--- src/rtl/sifreleme_denetleyici_pkg.sv ---
// -----------------------------------------------------------------------------
// sifreleme_denetleyici_pkg
//   Shared constants for the crypto/bit-manipulation controller and its
//   combinational unit: op-code encodings, controller state encodings,
//   op-code width, and small helper functions used by sifreleme_birimi.
//   No ports (package).
// -----------------------------------------------------------------------------
package sifreleme_denetleyici_pkg;

    // Datapath width; 32 is the only supported value.
    localparam int SIFRELEME_VERI_BIT     = 32;
    localparam int SIFRELEME_KONTROL_BIT  = 3;

    // Op-code encodings. 3'd6 and 3'd7 are undefined and report an error.
    localparam logic [SIFRELEME_KONTROL_BIT-1:0] SIFRELEME_HMDST = 3'd0; // Hamming distance
    localparam logic [SIFRELEME_KONTROL_BIT-1:0] SIFRELEME_PKG   = 3'd1; // pack low halves
    localparam logic [SIFRELEME_KONTROL_BIT-1:0] SIFRELEME_RVRS  = 3'd2; // bit reverse
    localparam logic [SIFRELEME_KONTROL_BIT-1:0] SIFRELEME_SLADD = 3'd3; // (a << 1) + b
    localparam logic [SIFRELEME_KONTROL_BIT-1:0] SIFRELEME_CNTZ  = 3'd4; // trailing zeros
    localparam logic [SIFRELEME_KONTROL_BIT-1:0] SIFRELEME_CNTP  = 3'd5; // population count

    // Controller state encodings.
    localparam logic [1:0] SD_BOSTA   = 2'd0;
    localparam logic [1:0] SD_HESAPLA = 2'd1;
    localparam logic [1:0] SD_YANIT   = 2'd2;

    // True when the op code is one of the six defined operations.
    function automatic logic kontrol_gecerli(input logic [SIFRELEME_KONTROL_BIT-1:0] kontrol);
        return kontrol inside {SIFRELEME_HMDST, SIFRELEME_PKG, SIFRELEME_RVRS,
                               SIFRELEME_SLADD, SIFRELEME_CNTZ, SIFRELEME_CNTP};
    endfunction

    // Number of set bits.
    function automatic logic [5:0] bit_say(input logic [31:0] v);
        logic [5:0] n;
        n = 6'd0;
        for (int i = 0; i < 32; i++) begin
            n = n + {5'd0, v[i]};
        end
        return n;
    endfunction

    // Number of zero bits below the lowest set bit; 32 for an all-zero word.
    function automatic logic [5:0] sondaki_sifir(input logic [31:0] v);
        logic [5:0] n;
        n = 6'd32;
        // Scanning downward leaves n at the lowest set index.
        for (int i = 31; i >= 0; i--) begin
            if (v[i]) n = 6'(i);
        end
        return n;
    endfunction

    // Bit order reversal.
    function automatic logic [31:0] ters_cevir(input logic [31:0] v);
        logic [31:0] r;
        r = '0;
        for (int i = 0; i < 32; i++) begin
            r[i] = v[31-i];
        end
        return r;
    endfunction

endpackage

--- src/rtl/sifreleme_birimi.sv ---
// -----------------------------------------------------------------------------
// sifreleme_birimi
//   Purely combinational bit-manipulation/crypto unit.
//   Ports:
//     kontrol_i  in  3        op code (SIFRELEME_* encodings)
//     deger1_i   in  VERI_BIT operand 1
//     deger2_i   in  VERI_BIT operand 2
//     sonuc_o    out VERI_BIT result; zero for undefined op codes
// -----------------------------------------------------------------------------
module sifreleme_birimi
    import sifreleme_denetleyici_pkg::*;
#(
    parameter int VERI_BIT = SIFRELEME_VERI_BIT
) (
    input  logic [SIFRELEME_KONTROL_BIT-1:0] kontrol_i,
    input  logic [VERI_BIT-1:0]              deger1_i,
    input  logic [VERI_BIT-1:0]              deger2_i,
    output logic [VERI_BIT-1:0]              sonuc_o
);

    localparam int YARIM = VERI_BIT / 2;

    always_comb begin
        // NOTE: every output of an always_comb gets a default before the case,
        // so an unlisted op code can never leave it holding an old value (latch).
        sonuc_o = '0;
        case (kontrol_i)
            SIFRELEME_HMDST: sonuc_o = {{(VERI_BIT-6){1'b0}}, bit_say(deger1_i ^ deger2_i)};
            SIFRELEME_PKG:   sonuc_o = {deger2_i[YARIM-1:0], deger1_i[YARIM-1:0]};
            SIFRELEME_RVRS:  sonuc_o = ters_cevir(deger1_i);
            SIFRELEME_SLADD: sonuc_o = (deger1_i << 1) + deger2_i;
            SIFRELEME_CNTZ:  sonuc_o = {{(VERI_BIT-6){1'b0}}, sondaki_sifir(deger1_i)};
            SIFRELEME_CNTP:  sonuc_o = {{(VERI_BIT-6){1'b0}}, bit_say(deger1_i)};
            default:         sonuc_o = '0;
        endcase
    end

endmodule

--- src/rtl/sifreleme_denetleyici.sv ---
// -----------------------------------------------------------------------------
// sifreleme_denetleyici
//   Round-robin arbiter and sequencer in front of one sifreleme_birimi.
//   Accepts one operation at a time from two requesters, computes it in one
//   cycle from registered operands, and returns a registered result to the
//   requester that issued it. Three states: BOSTA -> HESAPLA -> YANIT.
//   Ports:
//     clk_i            in  1    clock, rising edge
//     rst_ni           in  1    synchronous active-low reset
//     istek_gecerli_i  in  2    request valid per requester
//     istek_hazir_o    out 2    request accepted this cycle (one-hot or zero)
//     istek_kontrol_i  in  6    op code, 3 bits per requester
//     istek_deger1_i   in  64   operand 1, VERI_BIT per requester
//     istek_deger2_i   in  64   operand 2, VERI_BIT per requester
//     yanit_gecerli_o  out 2    response valid to the owner (one-hot or zero)
//     yanit_hazir_i    in  2    requester ready to take its response
//     yanit_sonuc_o    out 32   registered result
//     yanit_hata_o     out 1    op code was undefined
//     mesgul_o         out 1    controller not idle
// -----------------------------------------------------------------------------
module sifreleme_denetleyici
    import sifreleme_denetleyici_pkg::*;
#(
    parameter int VERI_BIT = SIFRELEME_VERI_BIT
) (
    input  logic                               clk_i,
    input  logic                               rst_ni,
    input  logic [1:0]                         istek_gecerli_i,
    output logic [1:0]                         istek_hazir_o,
    input  logic [2*SIFRELEME_KONTROL_BIT-1:0] istek_kontrol_i,
    input  logic [2*VERI_BIT-1:0]              istek_deger1_i,
    input  logic [2*VERI_BIT-1:0]              istek_deger2_i,
    output logic [1:0]                         yanit_gecerli_o,
    input  logic [1:0]                         yanit_hazir_i,
    output logic [VERI_BIT-1:0]                yanit_sonuc_o,
    output logic                               yanit_hata_o,
    output logic                               mesgul_o
);

    localparam int KB = SIFRELEME_KONTROL_BIT;

    logic [1:0]          r_durum;
    logic                r_son_kazanan;
    logic                r_sahip;
    logic [KB-1:0]       r_kontrol;
    logic [VERI_BIT-1:0] r_deger1;
    logic [VERI_BIT-1:0] r_deger2;
    logic [VERI_BIT-1:0] r_sonuc;
    logic                r_hata;

    logic                w_kazanan;
    logic                w_kabul;
    logic                w_yanit_aktif;
    logic                w_yanit_alindi;
    logic [KB-1:0]       w_sec_kontrol;
    logic [VERI_BIT-1:0] w_sec_deger1;
    logic [VERI_BIT-1:0] w_sec_deger2;
    logic [VERI_BIT-1:0] w_birim_sonuc;

    // Arbitration: on a tie the requester that did not win last time goes.
    always_comb begin
        w_kazanan = 1'b0;
        if (istek_gecerli_i == 2'b11) begin
            w_kazanan = ~r_son_kazanan;
        end else if (istek_gecerli_i[1]) begin
            w_kazanan = 1'b1;
        end
    end

    // Acceptance is suppressed while reset is asserted so no handshake is
    // reported for a request the registers are not going to capture.
    assign w_kabul = rst_ni && (r_durum == SD_BOSTA) && (|istek_gecerli_i);

    assign istek_hazir_o = {w_kabul & w_kazanan, w_kabul & ~w_kazanan};

    assign w_sec_kontrol = w_kazanan ? istek_kontrol_i[2*KB-1:KB]
                                     : istek_kontrol_i[KB-1:0];
    assign w_sec_deger1  = w_kazanan ? istek_deger1_i[2*VERI_BIT-1:VERI_BIT]
                                     : istek_deger1_i[VERI_BIT-1:0];
    assign w_sec_deger2  = w_kazanan ? istek_deger2_i[2*VERI_BIT-1:VERI_BIT]
                                     : istek_deger2_i[VERI_BIT-1:0];

    assign w_yanit_aktif  = (r_durum == SD_YANIT);
    // Only the owner's ready can complete the response.
    assign w_yanit_alindi = w_yanit_aktif && yanit_hazir_i[r_sahip];

    assign yanit_gecerli_o = {w_yanit_aktif & r_sahip, w_yanit_aktif & ~r_sahip};
    assign yanit_sonuc_o   = r_sonuc;
    assign yanit_hata_o    = r_hata;
    assign mesgul_o        = (r_durum != SD_BOSTA);

    sifreleme_birimi #(
        .VERI_BIT (VERI_BIT)
    ) u_birim (
        .kontrol_i (r_kontrol),
        .deger1_i  (r_deger1),
        .deger2_i  (r_deger2),
        .sonuc_o   (w_birim_sonuc)
    );

    always_ff @(posedge clk_i) begin
        // NOTE: state registers use non-blocking assignments so every register
        // samples the pre-edge values regardless of statement order.
        if (!rst_ni) begin
            r_durum       <= SD_BOSTA;
            r_son_kazanan <= 1'b1;
            r_sahip       <= 1'b0;
            r_sonuc       <= '0;
            r_hata        <= 1'b0;
        end else begin
            case (r_durum)
                SD_BOSTA: begin
                    if (w_kabul) begin
                        r_sahip <= w_kazanan;
                        r_durum <= SD_HESAPLA;
                    end
                end
                SD_HESAPLA: begin
                    r_hata  <= ~kontrol_gecerli(r_kontrol);
                    r_sonuc <= kontrol_gecerli(r_kontrol) ? w_birim_sonuc : '0;
                    r_durum <= SD_YANIT;
                end
                SD_YANIT: begin
                    if (w_yanit_alindi) begin
                        r_son_kazanan <= r_sahip;
                        r_durum       <= SD_BOSTA;
                    end
                end
                default: r_durum <= SD_BOSTA;
            endcase
        end
    end

    // NOTE: operand registers carry no reset; they are always loaded at
    // acceptance before the unit output is used, so a reset value is never seen.
    always_ff @(posedge clk_i) begin
        if (w_kabul) begin
            r_kontrol <= w_sec_kontrol;
            r_deger1  <= w_sec_deger1;
            r_deger2  <= w_sec_deger2;
        end
    end

endmodule

--- config.mk ---
export PLATFORM = ihp-sg13g2
export DESIGN_NAME = sifreleme_denetleyici
export DESIGN_NICKNAME = d
export VERILOG_FILES = /design/src/rtl/sifreleme_denetleyici_pkg.sv /design/src/rtl/sifreleme_birimi.sv /design/src/rtl/sifreleme_denetleyici.sv
export SDC_FILE = /design/constraint.sdc
export NUM_CORES = 1
export LEC_CHECK = 0
export BUFFER_PORTS_ARGS = -buffer_cell sg13g2_buf_4
export CORE_ASPECT_RATIO = 2
export CORE_MARGIN = 24
export CORE_UTILIZATION = 29
export CTS_BUF_LIST = sg13g2_buf_4 sg13g2_buf_8
export DETAILED_ROUTE_END_ITERATION = 10
export GPL_ROUTABILITY_DRIVEN = 0
export GPL_TIMING_DRIVEN = 0
export SYNTH_ARGS = -nofsm -noshare
export SYNTH_HDL_FRONTEND = slang
export SYNTH_SLANG_ARGS = --single-unit
--- constraint.sdc ---
create_clock -name clk_i -period 6.3 [get_ports clk_i]
set_input_delay 1.26 -clock clk_i [delete_from_list [all_inputs] [get_ports clk_i]]
set_output_delay 1.26 -clock clk_i [all_outputs]
set_load 0.02 [all_outputs]
--- ihp-sg13g2_excerpts/config.mk ---
# Some lines of ihp-sg13g2/config.mk
# A value set with ?= is a default, which the design's own settings replace.
export DONT_USE_CELLS += \
sg13g2_lgcp_1 \
sg13g2_sighold \
sg13g2_slgcp_1 \
sg13g2_dfrbp_2
export CORE_MARGIN ?= 17.5
export PLACE_DENSITY ?= 0.65
export MIN_ROUTING_LAYER    ?= Metal2
export MAX_ROUTING_LAYER    ?= Metal5
--- ihp-sg13g2_excerpts/tech.lef ---
# Some lines of ihp-sg13g2/lef/sg13g2_tech.lef
LAYER Metal1
  TYPE ROUTING ;
  DIRECTION HORIZONTAL ;
  PITCH 0.42 ;
  WIDTH 0.16 ;
END Metal1
LAYER Metal2
  TYPE ROUTING ;
  DIRECTION VERTICAL ;
  PITCH 0.48 ;
  WIDTH 0.20 ;
END Metal2
LAYER Metal3
  TYPE ROUTING ;
  DIRECTION HORIZONTAL ;
  PITCH 0.42 ;
  WIDTH 0.20 ;
END Metal3
LAYER Metal4
  TYPE ROUTING ;
  DIRECTION VERTICAL ;
  PITCH 0.48 ;
  WIDTH 0.20 ;
END Metal4
LAYER Metal5
  TYPE ROUTING ;
  DIRECTION HORIZONTAL ;
  PITCH 0.42 ;
  WIDTH 0.20 ;
END Metal5
# Some lines of ihp-sg13g2/lef/sg13g2_stdcell.lef
SITE CoreSite
  CLASS CORE ;
  SIZE 0.48 BY 3.78 ;
END CoreSite
--- ihp-sg13g2_excerpts/setRC.tcl ---
# Some lines of ihp-sg13g2/setRC.tcl
# Resistance in kohm and capacitance in pF, per um of wire. Final timing uses extracted values instead.
set_layer_rc -layer Metal2 -resistance 2.53519E-03 -capacitance 1.69121E-04
set_layer_rc -layer Metal3 -resistance 1.54329E-03 -capacitance 1.82832E-04
set_layer_rc -layer Metal4 -resistance 6.31424E-04 -capacitance 1.66454E-04
set_layer_rc -layer Metal5 -resistance 6.84051E-04 -capacitance 8.57431E-05
set_wire_rc -signal -resistance 2.07259E-03 -capacitance 1.73072E-04
set_wire_rc -clock -resistance 2.48603E-03 -capacitance 1.44812E-04
--- ihp-sg13g2_excerpts/cells.lib ---
/* Parts of the Liberty data used for synthesis and timing (excerpt, values as in the source). It
   holds, for a selection of cell families, the type with the most total area after synthesis of the
   first run. It also covers part of the worst setup path after synthesis of the first run. Some of
   that path's arcs have their delay table, in full. Where several tables fit an arc's edges, the
   slowest sets its delay; tables that set no delay on this path are left out. Everything else is
   left out. */
/* ihp-sg13g2/lib/sg13g2_stdcell_typ_1p20V_25C.lib */
library (sg13g2_stdcell_typ_1p20V_25C) {
  delay_model : table_lookup;
  capacitive_load_unit (1,pf);
  leakage_power_unit : "1pW";
  time_unit : "1ns";
  voltage_unit : "1V";
  input_threshold_pct_fall : 50;
  input_threshold_pct_rise : 50;
  nom_temperature : 25;
  nom_voltage : 1.2;
  output_threshold_pct_fall : 50;
  output_threshold_pct_rise : 50;
  slew_lower_threshold_pct_fall : 20;
  slew_lower_threshold_pct_rise : 20;
  slew_upper_threshold_pct_fall : 80;
  slew_upper_threshold_pct_rise : 80;
  operating_conditions (sg13g2_stdcell_typ_1p20V_25C) {
    process : 1;
    temperature : 25;
    voltage : 1.2;
  }
  lu_table_template (TIMING_DELAY_7x7ds1) {
    variable_1 : input_net_transition;
    variable_2 : total_output_net_capacitance;
  }
  cell (sg13g2_a21oi_1) {
    area : 9.072;
    cell_leakage_power : 114.477;
    pin (Y) {
      direction : "output";
      function : "!((A1*A2)+B1)";
      max_capacitance : 0.3;
    }
    pin (A1) {
      direction : "input";
      capacitance : 0.00301392;
    }
    pin (A2) {
      direction : "input";
      capacitance : 0.00304949;
    }
    pin (B1) {
      direction : "input";
      capacitance : 0.00287829;
    }
  }
  cell (sg13g2_buf_1) {
    area : 7.2576;
    pin (X) {
      direction : "output";
      function : "A";
      max_capacitance : 0.3;
      timing () {
        related_pin : "A";
        timing_sense : positive_unate;
        timing_type : combinational;
        cell_fall (TIMING_DELAY_7x7ds1) {
          index_1 ("0.0186, 0.0966, 0.174, 0.3294, 0.6408, 1.263, 2.5074");
          index_2 ("0.001, 0.0234, 0.039, 0.0648, 0.108, 0.18, 0.3");
          values ( \
            "0.0526983, 0.107891, 0.142774, 0.200168, 0.296146, 0.455843, 0.722237", \
            "0.0854813, 0.142136, 0.177085, 0.234525, 0.330515, 0.491617, 0.756459", \
            "0.105421, 0.163464, 0.198522, 0.256115, 0.352066, 0.511884, 0.778005", \
            "0.132725, 0.194589, 0.229552, 0.287209, 0.383192, 0.54323, 0.809102", \
            "0.16867, 0.237272, 0.27227, 0.32979, 0.425438, 0.585066, 0.851331", \
            "0.212305, 0.292907, 0.329177, 0.387075, 0.482603, 0.641712, 0.908017", \
            "0.262584, 0.362418, 0.402889, 0.463657, 0.559591, 0.719389, 0.985341" \
          );
        }
      }
    }
    pin (A) {
      direction : "input";
      capacitance : 0.00226339;
    }
  }
  cell (sg13g2_dfrbpq_1) {
    area : 48.9888;
    cell_leakage_power : 510.516;
    pin (Q) {
      direction : "output";
      function : "IQ";
      max_capacitance : 0.3;
    }
    pin (CLK) {
      direction : "input";
      capacitance : 0.00276968;
    }
    pin (D) {
      direction : "input";
      capacitance : 0.00141962;
    }
    pin (RESET_B) {
      direction : "input";
      capacitance : 0.00508666;
    }
    ff (IQ,IQN) {
      clear : "RESET_B'";
      clocked_on : "CLK";
      next_state : "D";
    }
  }
  cell (sg13g2_inv_1) {
    area : 5.4432;
    pin (Y) {
      direction : "output";
      function : "!(A)";
      max_capacitance : 0.3;
      timing () {
        related_pin : "A";
        timing_sense : negative_unate;
        timing_type : combinational;
        cell_fall (TIMING_DELAY_7x7ds1) {
          index_1 ("0.0186, 0.0966, 0.174, 0.3294, 0.6408, 1.263, 2.5074");
          index_2 ("0.001, 0.0234, 0.039, 0.0648, 0.108, 0.18, 0.3");
          values ( \
            "0.0198838, 0.0721482, 0.106608, 0.163526, 0.258838, 0.417664, 0.68239", \
            "0.0396842, 0.11785, 0.155482, 0.21366, 0.309006, 0.467732, 0.732414", \
            "0.0504068, 0.151895, 0.196172, 0.259858, 0.357974, 0.517016, 0.781368", \
            "0.0639681, 0.20284, 0.259958, 0.33725, 0.447722, 0.613551, 0.87889", \
            "0.0825663, 0.278092, 0.355484, 0.457674, 0.59548, 0.788178, 1.07181", \
            "0.10692, 0.382434, 0.493138, 0.633677, 0.820791, 1.06594, 1.40599", \
            "0.138582, 0.518518, 0.678865, 0.883179, 1.1421, 1.4823, 1.92415" \
          );
        }
      }
    }
    pin (A) {
      direction : "input";
      capacitance : 0.00286745;
    }
  }
  cell (sg13g2_o21ai_1) {
    area : 9.072;
    pin (Y) {
      direction : "output";
      function : "!((A1+A2)*B1)";
      max_capacitance : 0.3;
      timing () {
        related_pin : "B1";
        timing_sense : negative_unate;
        timing_type : combinational;
        when : "(!A1 * A2)";
        cell_fall (TIMING_DELAY_7x7ds1) {
          index_1 ("0.0186, 0.0966, 0.174, 0.3294, 0.6408, 1.263, 2.5074");
          index_2 ("0.001, 0.0234, 0.039, 0.0648, 0.108, 0.18, 0.3");
          values ( \
            "0.0305325, 0.125421, 0.189685, 0.295857, 0.473533, 0.769475, 1.2627", \
            "0.0513187, 0.164905, 0.230136, 0.336448, 0.514298, 0.81075, 1.30396", \
            "0.0623565, 0.198658, 0.268314, 0.376429, 0.554242, 0.850408, 1.34397", \
            "0.0764785, 0.250706, 0.332275, 0.450627, 0.633447, 0.929889, 1.42266", \
            "0.0946925, 0.325776, 0.429484, 0.57201, 0.778373, 1.08925, 1.58432", \
            "0.116567, 0.429012, 0.565673, 0.750947, 1.00547, 1.36629, 1.89842", \
            "0.139551, 0.558188, 0.747135, 0.995308, 1.33004, 1.78661, 2.42144" \
          );
        }
      }
    }
    pin (A1) {
      direction : "input";
      capacitance : 0.00337155;
    }
    pin (A2) {
      direction : "input";
      capacitance : 0.0033406;
    }
    pin (B1) {
      direction : "input";
      capacitance : 0.00320963;
    }
  }
  cell (sg13g2_xnor2_1) {
    area : 14.5152;
    cell_leakage_power : 194.767;
    pin (Y) {
      direction : "output";
      function : "!(A^B)";
      max_capacitance : 0.3;
    }
    pin (A) {
      direction : "input";
      capacitance : 0.00562179;
    }
    pin (B) {
      direction : "input";
      capacitance : 0.00508831;
    }
  }
}
* The excerpt's cells in the synthesized netlist of the first run
** Cells by type
- dfrbpq_1 :: count 104, area of all instances 5094.8 µm²
- xnor2_1 :: count 159, area of all instances 2307.9 µm²
- a21oi_1 :: count 175, area of all instances 1587.6 µm²
- o21ai_1 :: count 158, area of all instances 1433.4 µm²
- buf_1 :: count 130, area of all instances 943.5 µm²
- inv_1 :: count 43, area of all instances 234.1 µm²
- other types (29) :: count 696, area of all instances 7184.4 µm²
- total :: count 1465, area of all instances 18785.7 µm²

* Worst setup path after synthesis of the first run, arc by arc
OpenSTA, ideal clock, no wires.
** Start of the path
- Kind :: input port to output port
- Input arrival :: 1.2600 ns
** Arcs
- buf_1 :: arc A -> X, transitions rise -> rise, input slew 0.0000 ns, fanout 6, load capacitance 0.0164 pF, arc delay 0.0868 ns, output arrival 1.3468 ns
- inv_1 :: arc A -> Y, transitions rise -> fall, input slew 0.0756 ns, fanout 6, load capacitance 0.0177 pF, arc delay 0.0873 ns, output arrival 1.4340 ns
- nor2_1 :: arc A -> Y, transitions fall -> rise, input slew 0.0688 ns, fanout 1, load capacitance 0.0033 pF, arc delay 0.0711 ns, output arrival 1.5051 ns
- o21ai_1 :: arc B1 -> Y, transitions rise -> fall, input slew 0.0588 ns, fanout 1, load capacitance 0.0022 pF, arc delay 0.0470 ns, output arrival 1.5522 ns
- buf_1 :: arc A -> X, transitions fall -> fall, input slew 0.0336 ns, fanout 3, load capacitance 0.0067 pF, arc delay 0.0731 ns, output arrival 1.6253 ns
- buf_1 :: arc A -> X, transitions fall -> fall, input slew 0.0314 ns, fanout 10, load capacitance 0.0281 pF, arc delay 0.1241 ns, output arrival 1.7494 ns
- buf_1 :: arc A -> X, transitions fall -> fall, input slew 0.0940 ns, fanout 10, load capacitance 0.0299 pF, arc delay 0.1556 ns, output arrival 1.9049 ns
- nor2_1 :: arc A -> Y, transitions fall -> rise, input slew 0.0997 ns, fanout 1, load capacitance 0.0200 pF, arc delay 0.1840 ns, output arrival 2.0889 ns
** End of the path
- Arrival :: 2.0889 ns
- Required time :: 5.0400 ns
- Setup slack :: 2.9511 ns

==> results.toml, run 1 <==
[clocking]
cts_tree = "built"
clkSlewWorstSetupHoldPaths_ps = 30
numCtsBuffers = 17
clock_latency_ps = 250
clk_path_buf_depth = 2
htree_levels = 4
cts_setup_buffers = 0
cts_root_buffer = "buf_8"
cts.sinks = 104
post_cts.resized_instances = 0
cts_hold_buf = 0

[critical_path]
worst-path-buf-inv = 5
cp-startpoint = "r_deger1[4]"
path_cells = "buf_8 -> buf_1 -> xnor2_1 -> xnor2_1 -> buf_2 -> xnor2_1 -> nor2_1 -> o21ai_1 -> xnor2_1 -> xor2_1 -> xnor2_1 -> nor3_1 -> nor4_1 -> xnor2_1 -> buf_4 -> buf_1 -> nor2b_1 -> o21ai_1 -> a21oi_2 -> xnor2_1 -> a221oi_1 -> nor2_1"
cpPeakStageDelay_ps = 310
worstSetupStartpointType = "register"
crit_arrival_ps = 4070
reg2reg_from = "r_deger1[4]"
crit_path_end_kind = "register"
path_delay_family = "XOR/XNOR gates"
path_common_cell = "xnor2_1"
critPathMaxFanout = 8
worstSetupPathType = "register to register"
crit_slowest_cell = "o21ai_1"
critPathRequiredTime_ps = 6430

[run_status]
status = "finished, violations left"
violations = "fanout limit"

[sta]
timing.final.ws_setup_ps = 2364
rsz0062_at_grt = "no"
tns_ps = 0
period_minus_slack_ps = 3936
drv_slew = 0
worst_pin_slew_ps = 530.5
drv_fanout = 1
finalHoldViolCount = 0
finalClockSkew_ps = 12.38
setup_viol = 0
slew_headroom_pct = 78.84
clock.fmax_mhz = 254.1
finalCritPeriodShare_pct = 62.48

[floorplan]
start_util_pct = 29.45
io_pins = 178
core-area_sq_um = 63790
fp.dieW_um = 228.0
taps = 0
rows = 94
fp.dieArea_sq_um = 93000
die_y_um = 407.9

[flow_run]
cap_violations = 0

[global_route]
overflow = 0
grt_max_degree = 17
grt.total_usage_pct = 9.096
grt_pass1_vias = 11330
grt_pass1_wl_mm = 90.07
antenna_found_initial = 0

[synthesis]
synth_cell_types = 35
yosysSeqAreaShare_pct = 27.12
ys_seq_elements = 104
syn_area_sq_um = 18790
synthCells = 1465
avgSynthCellArea_sq_um = 12.82
ys_warn_count = 1

[route]
drt_iter0_drc = 1293
drc = 0
wl_metal4_mm = 10.32
avgRoutedWirePerCell_um = 34.49
ant_nets = 0
vias = 12140
finalWirelength_mm = 64.37
via_per_inst = 6.508
wl_metal3_mm = 22.62
wl_metal2_mm = 31.17
drt_first_pass_iters = 6

[worst_hold_path]
hp-class = "register to register"
min_from = "yanit_hata_o"

[final_layout]
num_antenna_cells = 0
area_delta_synth_final_pct = 23.69
fillCellCount = 4262
fin_nets = 2000
drive_gt1_share_pct = 11.84

[placement]
place.port_buffers = 176
pre_cts_slack_ps = 2328
dp_hpwl_mm = 56.07
-- worst register-to-register path, delay by kind of cell (launching register included) --
family | cells | stage delay, ps
XOR/XNOR | 8 | 1530
buffers and inverters | 5 | 770
AO/OA/AOI/OAI | 4 | 730
AND/OR/NAND/NOR | 5 | 610
flip-flops | 1 | 190
-- kinds of logic after synthesis --
family	share of synthesized area [%]
AND/OR/NAND/NOR	21.87
AO/OA/AOI/OAI	22.27
XOR/XNOR	17.15
buffers and inverters	7.881
flip-flops	27.12
multiplexers	3.670
other	0.03863
-- synth_stat cells, drive strengths merged --
cell type  number  area share, %
nor4           13           0.75
nor2          127            4.9
mux2           38            3.7
nand3          27            1.3
a221oi         46            3.6
buf           151            6.6
nand4          15           0.87
nor3           31            1.5
or4             3           0.23
and2           16           0.77
nand2b         32            1.5
and3            7           0.47
a21o           22            1.5
nand3b          4           0.27
xnor2         159             12
inv            43            1.2
a22oi          17           0.98
dfrbpq        104             27
xor2           63            4.9
nor2b          59            2.9
and4            5           0.39
o21ai         158            7.6
or2            14           0.68
or3             4           0.27
tiehi           1          0.039
a21oi         177            8.6
nand2         129            5.0
-- per-stage QoR --
step	utilization (%)	cell area [sq um]	hold WS, ps	std cells
floorplan	-	19530	297.5	1568
global placement	34.63	22090	308.4	1744
finish	36.43	23240	315.7	1866
detailed placement	35.73	22790	308.6	1841
global route	36.43	23240	353.6	1866
CTS	36.43	23240	321.2	1866
-- placed cells by master (no fill, tap or decap), drive strengths merged --
| master | Yosys | layout |
|---|---|---|
| or3 | 4 | 4 |
| nand4 | 15 | 15 |
| a221oi | 46 | 46 |
| nand2 | 129 | 129 |
| or4 | 3 | 3 |
| nor4 | 13 | 13 |
| buf | 151 | 441 |
| a21o | 22 | 22 |
| o21ai | 158 | 158 |
| and4 | 5 | 5 |
| a22oi | 17 | 17 |
| xnor2 | 159 | 159 |
| inv | 43 | 51 |
| and2 | 16 | 16 |
| nand2b | 32 | 32 |
| tiehi | 1 | 104 |
| or2 | 14 | 14 |
| nor3 | 31 | 31 |
| mux2 | 38 | 38 |
| a21oi | 177 | 177 |
| and3 | 7 | 7 |
| nor2b | 59 | 59 |
| xor2 | 63 | 63 |
| nor2 | 127 | 127 |
| dfrbpq | 104 | 104 |
| nand3b | 4 | 4 |
| nand3 | 27 | 27 |
-- registers in the layout, indices dropped and copies added (netlist names) --
| register | cells |
|---|---|
| r_kontrol | 3 |
| r_son_kazanan | 1 |
| r_deger2 | 32 |
| r_deger1 | 32 |
| yanit_hata_o | 1 |
| r_durum | 2 |
| yanit_sonuc_o | 32 |
| r_sahip | 1 |
-- final timing paths --
path	endpoint	slack, ps	cells after the start
max	yanit_sonuc_o[3]	2360	22
min	yanit_hata_o	320	2
max reg2reg	yanit_sonuc_o[3]	2360	22
min reg2reg	yanit_hata_o	320	2
-- layout make-up --
cell class / instances / area [sq um] / area share (%)
plain buffers: 151 / 1246 / 5.364
clock buffers: 17 / 401.0 / 1.726
clock inverters: 8 / 43.55 / 0.1874
inverters: 43 / 234.1 / 1.007
multi-input cells: 1166 / 12200 / 52.52
flip-flops and latches: 104 / 5095 / 21.93
tie cells: 104 / 754.8 / 3.248
repair buffers: 273 / 3259 / 14.02
-- layer usage --
| layer | GRT usage [%] | vias to the layer above | share of wire (%) |
|---|---|---|---|
| Metal3 | 11.26 | 760 | 35 |
| Metal5 | 0 | - | 0.39 |
| Metal2 | 23.45 | 5570 | 48 |
| Metal1 | - | 5756 | - |
| Metal4 | 3.314 | 58 | 16 |
Power of run 1 is left out: the tool's default activity adds up to more than one toggle a clock period on the data nets, which glitch-free logic cannot reach.
==> run 2: changes to the inputs <==
==> constraint.sdc (replaced) <==
create_clock -name clk_i -period 3.7 [get_ports clk_i]
set_input_delay 0.74 -clock clk_i [delete_from_list [all_inputs] [get_ports clk_i]]
set_output_delay 0.74 -clock clk_i [all_outputs]
set_load 0.02 [all_outputs]
==> results.toml, run 2 (synthesis results as in run 1) <==
[critical_path]
critPathMaxFanout = 8
path_cells = "buf_1 -> buf_2 -> xnor2_1 -> buf_1 -> buf_1 -> xnor2_1 -> buf_1 -> buf_1 -> nor4_1 -> mux2_1 -> or4_1 -> buf_1 -> nand2_1 -> or2_1 -> nand4_1 -> a21oi_1 -> nor2b_1 -> o21ai_1 -> and2_1 -> nand2_1 -> xnor2_1 -> a221oi_1 -> nor2_1"
crit_path_end_kind = "register"
worst-path-buf-inv = 7
path_delay_family = "buffers and inverters"
worstSetupStartpointType = "register"
critPathRequiredTime_ps = 3830
cpPeakStageDelay_ps = 310
worstSetupPathType = "register to register"
crit_slowest_cell = "or4_1"
crit_arrival_ps = 3640
path_common_cell = "buf_1"

[placement]
pre_cts_slack_ps = -196.9
place.port_buffers = 176
dp_hpwl_mm = 56.07

[sta]
setup_viol = 0
timing.final.ws_setup_ps = 191.2
drv_fanout = 1
slew_headroom_pct = 79.63
finalCritPeriodShare_pct = 94.83
period_minus_slack_ps = 3509
drv_slew = 0
worst_pin_slew_ps = 510.9
finalClockSkew_ps = 12.13
rsz0062_at_grt = "no"
finalHoldViolCount = 0
holdWs_ps = 319.7
clock.fmax_mhz = 285.0

[route]
vias = 12230
ant_nets = 0
finalWirelength_mm = 64.44
wl_metal4_mm = 11.29
via_per_inst = 6.497
drc = 0
wl_metal3_mm = 22.60
wl_metal2_mm = 30.33
drt_first_pass_iters = 6
drt_iter0_drc = 1484
avgRoutedWirePerCell_um = 34.24

[clocking]
clock_latency_ps = 250
cts.sinks = 104
cts_tree = "built"
cts_hold_buf = 0
clk_path_buf_depth = 2
numCtsBuffers = 17
htree_levels = 4
cts_root_buffer = "buf_8"
clkSlewWorstSetupHoldPaths_ps = 40

[floorplan]
die_y_um = 407.9
taps = 0
rows = 94
io_pins = 178
start_util_pct = 29.45
core-area_sq_um = 63790
fp.dieArea_sq_um = 93000
fp.dieW_um = 228.0

[final_layout]
drive_gt1_share_pct = 12.65
num_antenna_cells = 0
fin_nets = 2016
final_common_cell = "buf_1"
multi_input_area_sq_um = 12210
utilization_pct = 36.69
area_delta_synth_final_pct = 24.57
ff_latch_area_sq_um = 5095
fillCellCount = 4253
final_cell_mix = "buf_1 (228), buf_4 (178), a21oi_1 (174)"

[global_route]
grt_max_degree = 17
grt_use_metal2_pct = 23.65
use_metal3_pct = 11.16
grt_use_metal4_pct = 3.281
grt_pass1_vias = 11350
antenna_found_initial = 0
grt.total_usage_pct = 9.106
top_usage_layer = "Metal2"
overflow = 0
grt_pass1_wl_mm = 90.19

[flow_run]
cap_violations = 0

[worst_hold_path]
hp-class = "register to register"

[run_status]
status = "finished, violations left"
violations = "fanout limit"
run 2: changes by cell type in the layout (fill, tap and decap cells not counted), sizes merged:
cell / before / now
buf: 441 / 457
run 2: worst paths after layout:
path / from / to / slack, ps / cells past startpoint
max: r_deger1[16] / yanit_sonuc_o[2] / 190 / 23
min: yanit_hata_o / yanit_hata_o / 320 / 2
max reg2reg: r_deger1[16] / yanit_sonuc_o[2] / 190 / 23
min reg2reg: yanit_hata_o / yanit_hata_o / 320 / 2
run 2: routing by layer:
layer   share of wire [%]  vias to the layer above
Metal3                 35                      835
Metal1                  -                     5777
Metal2                 47                     5562
Metal5               0.34                        -
Metal4                 18                       53
run 2: what timing repair did:
action | CTS | global route
resized for setup | 1 | 13
pin swaps | 5 | 8
setup buffers | 7 | 9
setup endpoints to repair | 3 | 4
endpoints found under the hold margin | 0 | 0
run 2: metrics by stage:
step / std cells / cell area [sq um] / TNS (ps)
2_1_floorplan: 1568 / 19530 / 0
3_3_place_gp: 1744 / 22090 / 0
3_5_place_dp: 1841 / 22790 / -357.4
4_1_cts: 1873 / 23310 / 0
5_1_grt: 1882 / 23400 / 0
6_report: 1882 / 23400 / 0
run 2: layout make-up:
class / count / share of cell area [%]
multi-input cells: 1166 / 52.18
flip-flops and latches: 104 / 21.77
repair buffers: 289 / 14.58
plain buffers: 151 / 5.342
tie cells: 104 / 3.225
clock buffers: 17 / 1.713
inverters: 43 / 1.000
clock inverters: 8 / 0.1861
run 2: worst register-to-register path: cells and delay by family, from the launching register on:
kind                      cells  stage delay [ps]
AOI/OAI and AO/OA             3              490
xor gates and xnor gates      3              370
buffers and inverters         7             1170
DFF                           1              190
muxes                         1              120
and+or+nand+nor               9             1080
Power of run 2 is left out for the same reason.
==> run 3: changes to the inputs <==
--- a/config.mk
+++ b/config.mk
@@ -6,6 +6,8 @@
 export NUM_CORES = 1
 export LEC_CHECK = 0
 export BUFFER_PORTS_ARGS = -buffer_cell sg13g2_buf_4
+export CELL_PAD_IN_SITES_DETAIL_PLACEMENT = 0
+export CELL_PAD_IN_SITES_GLOBAL_PLACEMENT = 1
 export CORE_ASPECT_RATIO = 2
 export CORE_MARGIN = 24
 export CORE_UTILIZATION = 29
@@ -13,6 +15,7 @@
 export DETAILED_ROUTE_END_ITERATION = 10
 export GPL_ROUTABILITY_DRIVEN = 0
 export GPL_TIMING_DRIVEN = 0
+export PLACE_DENSITY_LB_ADDON = 0.1
 export SYNTH_ARGS = -nofsm -noshare
 export SYNTH_HDL_FRONTEND = slang
 export SYNTH_SLANG_ARGS = --single-unit
==> results.toml, run 3 (synthesis results as in run 1) <==
[flow_run]
cap_violations = 0

[floorplan]
core-area_sq_um = 63790
taps = 0
die_y_um = 407.9
start_util_pct = 29.45
io_pins = 178
rows = 94
fp.dieArea_sq_um = 93000
fp.dieW_um = 228.0

[clocking]
htree_levels = 4
numCtsBuffers = 17
clkSlewWorstSetupHoldPaths_ps = 50
clock_latency_ps = 250
cts.sinks = 104
cts_root_buffer = "buf_8"
clk_path_buf_depth = 2
cts_tree = "built"

[sta]
clock.fmax_mhz = 288.4
slew_headroom_pct = 81.52
holdWs_ps = 304.5
tns_ps = 0
finalClockSkew_ps = 10.74
drv_fanout = 1
drv_slew = 0
finalHoldViolCount = 0
setup_viol = 0
period_minus_slack_ps = 3467
timing.final.ws_setup_ps = 232.5
rsz0062_at_grt = "no"
worst_pin_slew_ps = 463.3
finalCritPeriodShare_pct = 93.72

[run_status]
violations = "fanout limit"
status = "finished, violations left"

[global_route]
grt_use_metal2_pct = 25.83
grt_max_degree = 17
antenna_found_initial = 0
grt_pass1_vias = 11360
top_usage_layer = "Metal2"
grt_pass1_wl_mm = 95.97
use_metal3_pct = 13.42
grt.total_usage_pct = 9.899
grt_use_metal4_pct = 1.816
overflow = 0

[critical_path]
worstSetupPathType = "register to register"
worstSetupStartpointType = "register"
critPathMaxFanout = 8
critPathRequiredTime_ps = 3830
crit_arrival_ps = 3600
crit_path_end_kind = "register"

[placement]
place.port_buffers = 176
dp_hpwl_mm = 60.17
pre_cts_slack_ps = -68.33

[final_layout]
final_cell_mix = "buf_1 (231), buf_4 (179), a21oi_1 (173)"
area_delta_synth_final_pct = 25.02
multi_input_area_sq_um = 12220
final_common_cell = "buf_1"
fin_nets = 2023
ff_latch_area_sq_um = 5095
drive_gt1_share_pct = 12.86
num_antenna_cells = 0
fillCellCount = 4354

[route]
via_per_inst = 6.235
ant_nets = 0
avgRoutedWirePerCell_um = 36.95
vias = 11780
drt_iter0_drc = 946
drt_first_pass_iters = 7
drc = 0
finalWirelength_mm = 69.79

[worst_hold_path]
hp-class = "register to register"
[run 3: area by class of cell]
class | instances | area share [%]
buffer | 151 | 5.307
clock buffer | 17 | 1.707
clock inverter | 8 | 0.1854
inverter | 43 | 0.9965
multi-input combinational | 1166 | 52.02
sequential | 104 | 21.69
tie | 104 | 3.214
timing repair buffer | 296 | 14.88
[run 3: timing repair]
action	CTS	global route
pin swaps	2	12
hold buffers	0	0
endpoints found under the hold margin	0	0
endpoints found under the setup margin	3	7
gates cloned	0	0
gates resized for setup	1	13
setup buffers	3	20
[run 3: worst paths after layout]
path	start	to	slack (ps)	cells after the start
hold reg to reg	yanit_hata_o	yanit_hata_o	300	2
setup reg to reg	r_deger1[16]	yanit_sonuc_o[4]	230	24
setup / recovery	r_deger1[16]	yanit_sonuc_o[4]	230	24
hold / removal	yanit_hata_o	yanit_hata_o	300	2
[run 3: metal layers]
metal | part of all wire [%] | wire (um) | vias up
Metal4 | 9.6 | 6719 | 8
Metal2 | 52 | 36420 | 5439
Metal3 | 38 | 26620 | 530
Metal1 | - | - | 5801
Metal5 | 0.049 | 34 | -
[run 3: worst max-delay path, stage by stage, from the launching register on]
cell and delay, ps:
dfrbpq_1 220, buf_1 120, buf_2 170, xnor2_1 200
buf_1 130, buf_1 160, xnor2_1 120, buf_1 110
buf_2 140, a221oi_1 60, mux2_1 140, or4_1 270
buf_1 180, o21ai_1 110, and4_1 180, a221oi_1 40
buf_2 110, a21oi_1 150, nor2_1 80, a21oi_1 80
o21ai_1 50, buf_2 100, a221oi_1 210, and3_1 170
o21ai_1 60
[run 3: through the flow]
stage / cells / utilization (%) / instance area, sq um
after floorplan: 1568 / - / 19530
final: 1889 / 36.82 / 23490
after global routing: 1889 / 36.82 / 23490
after CTS: 1869 / 36.51 / 23290
after detailed placement: 1841 / 35.73 / 22790
after global placement: 1744 / 34.63 / 22090
Power of run 3 is left out for the same reason.
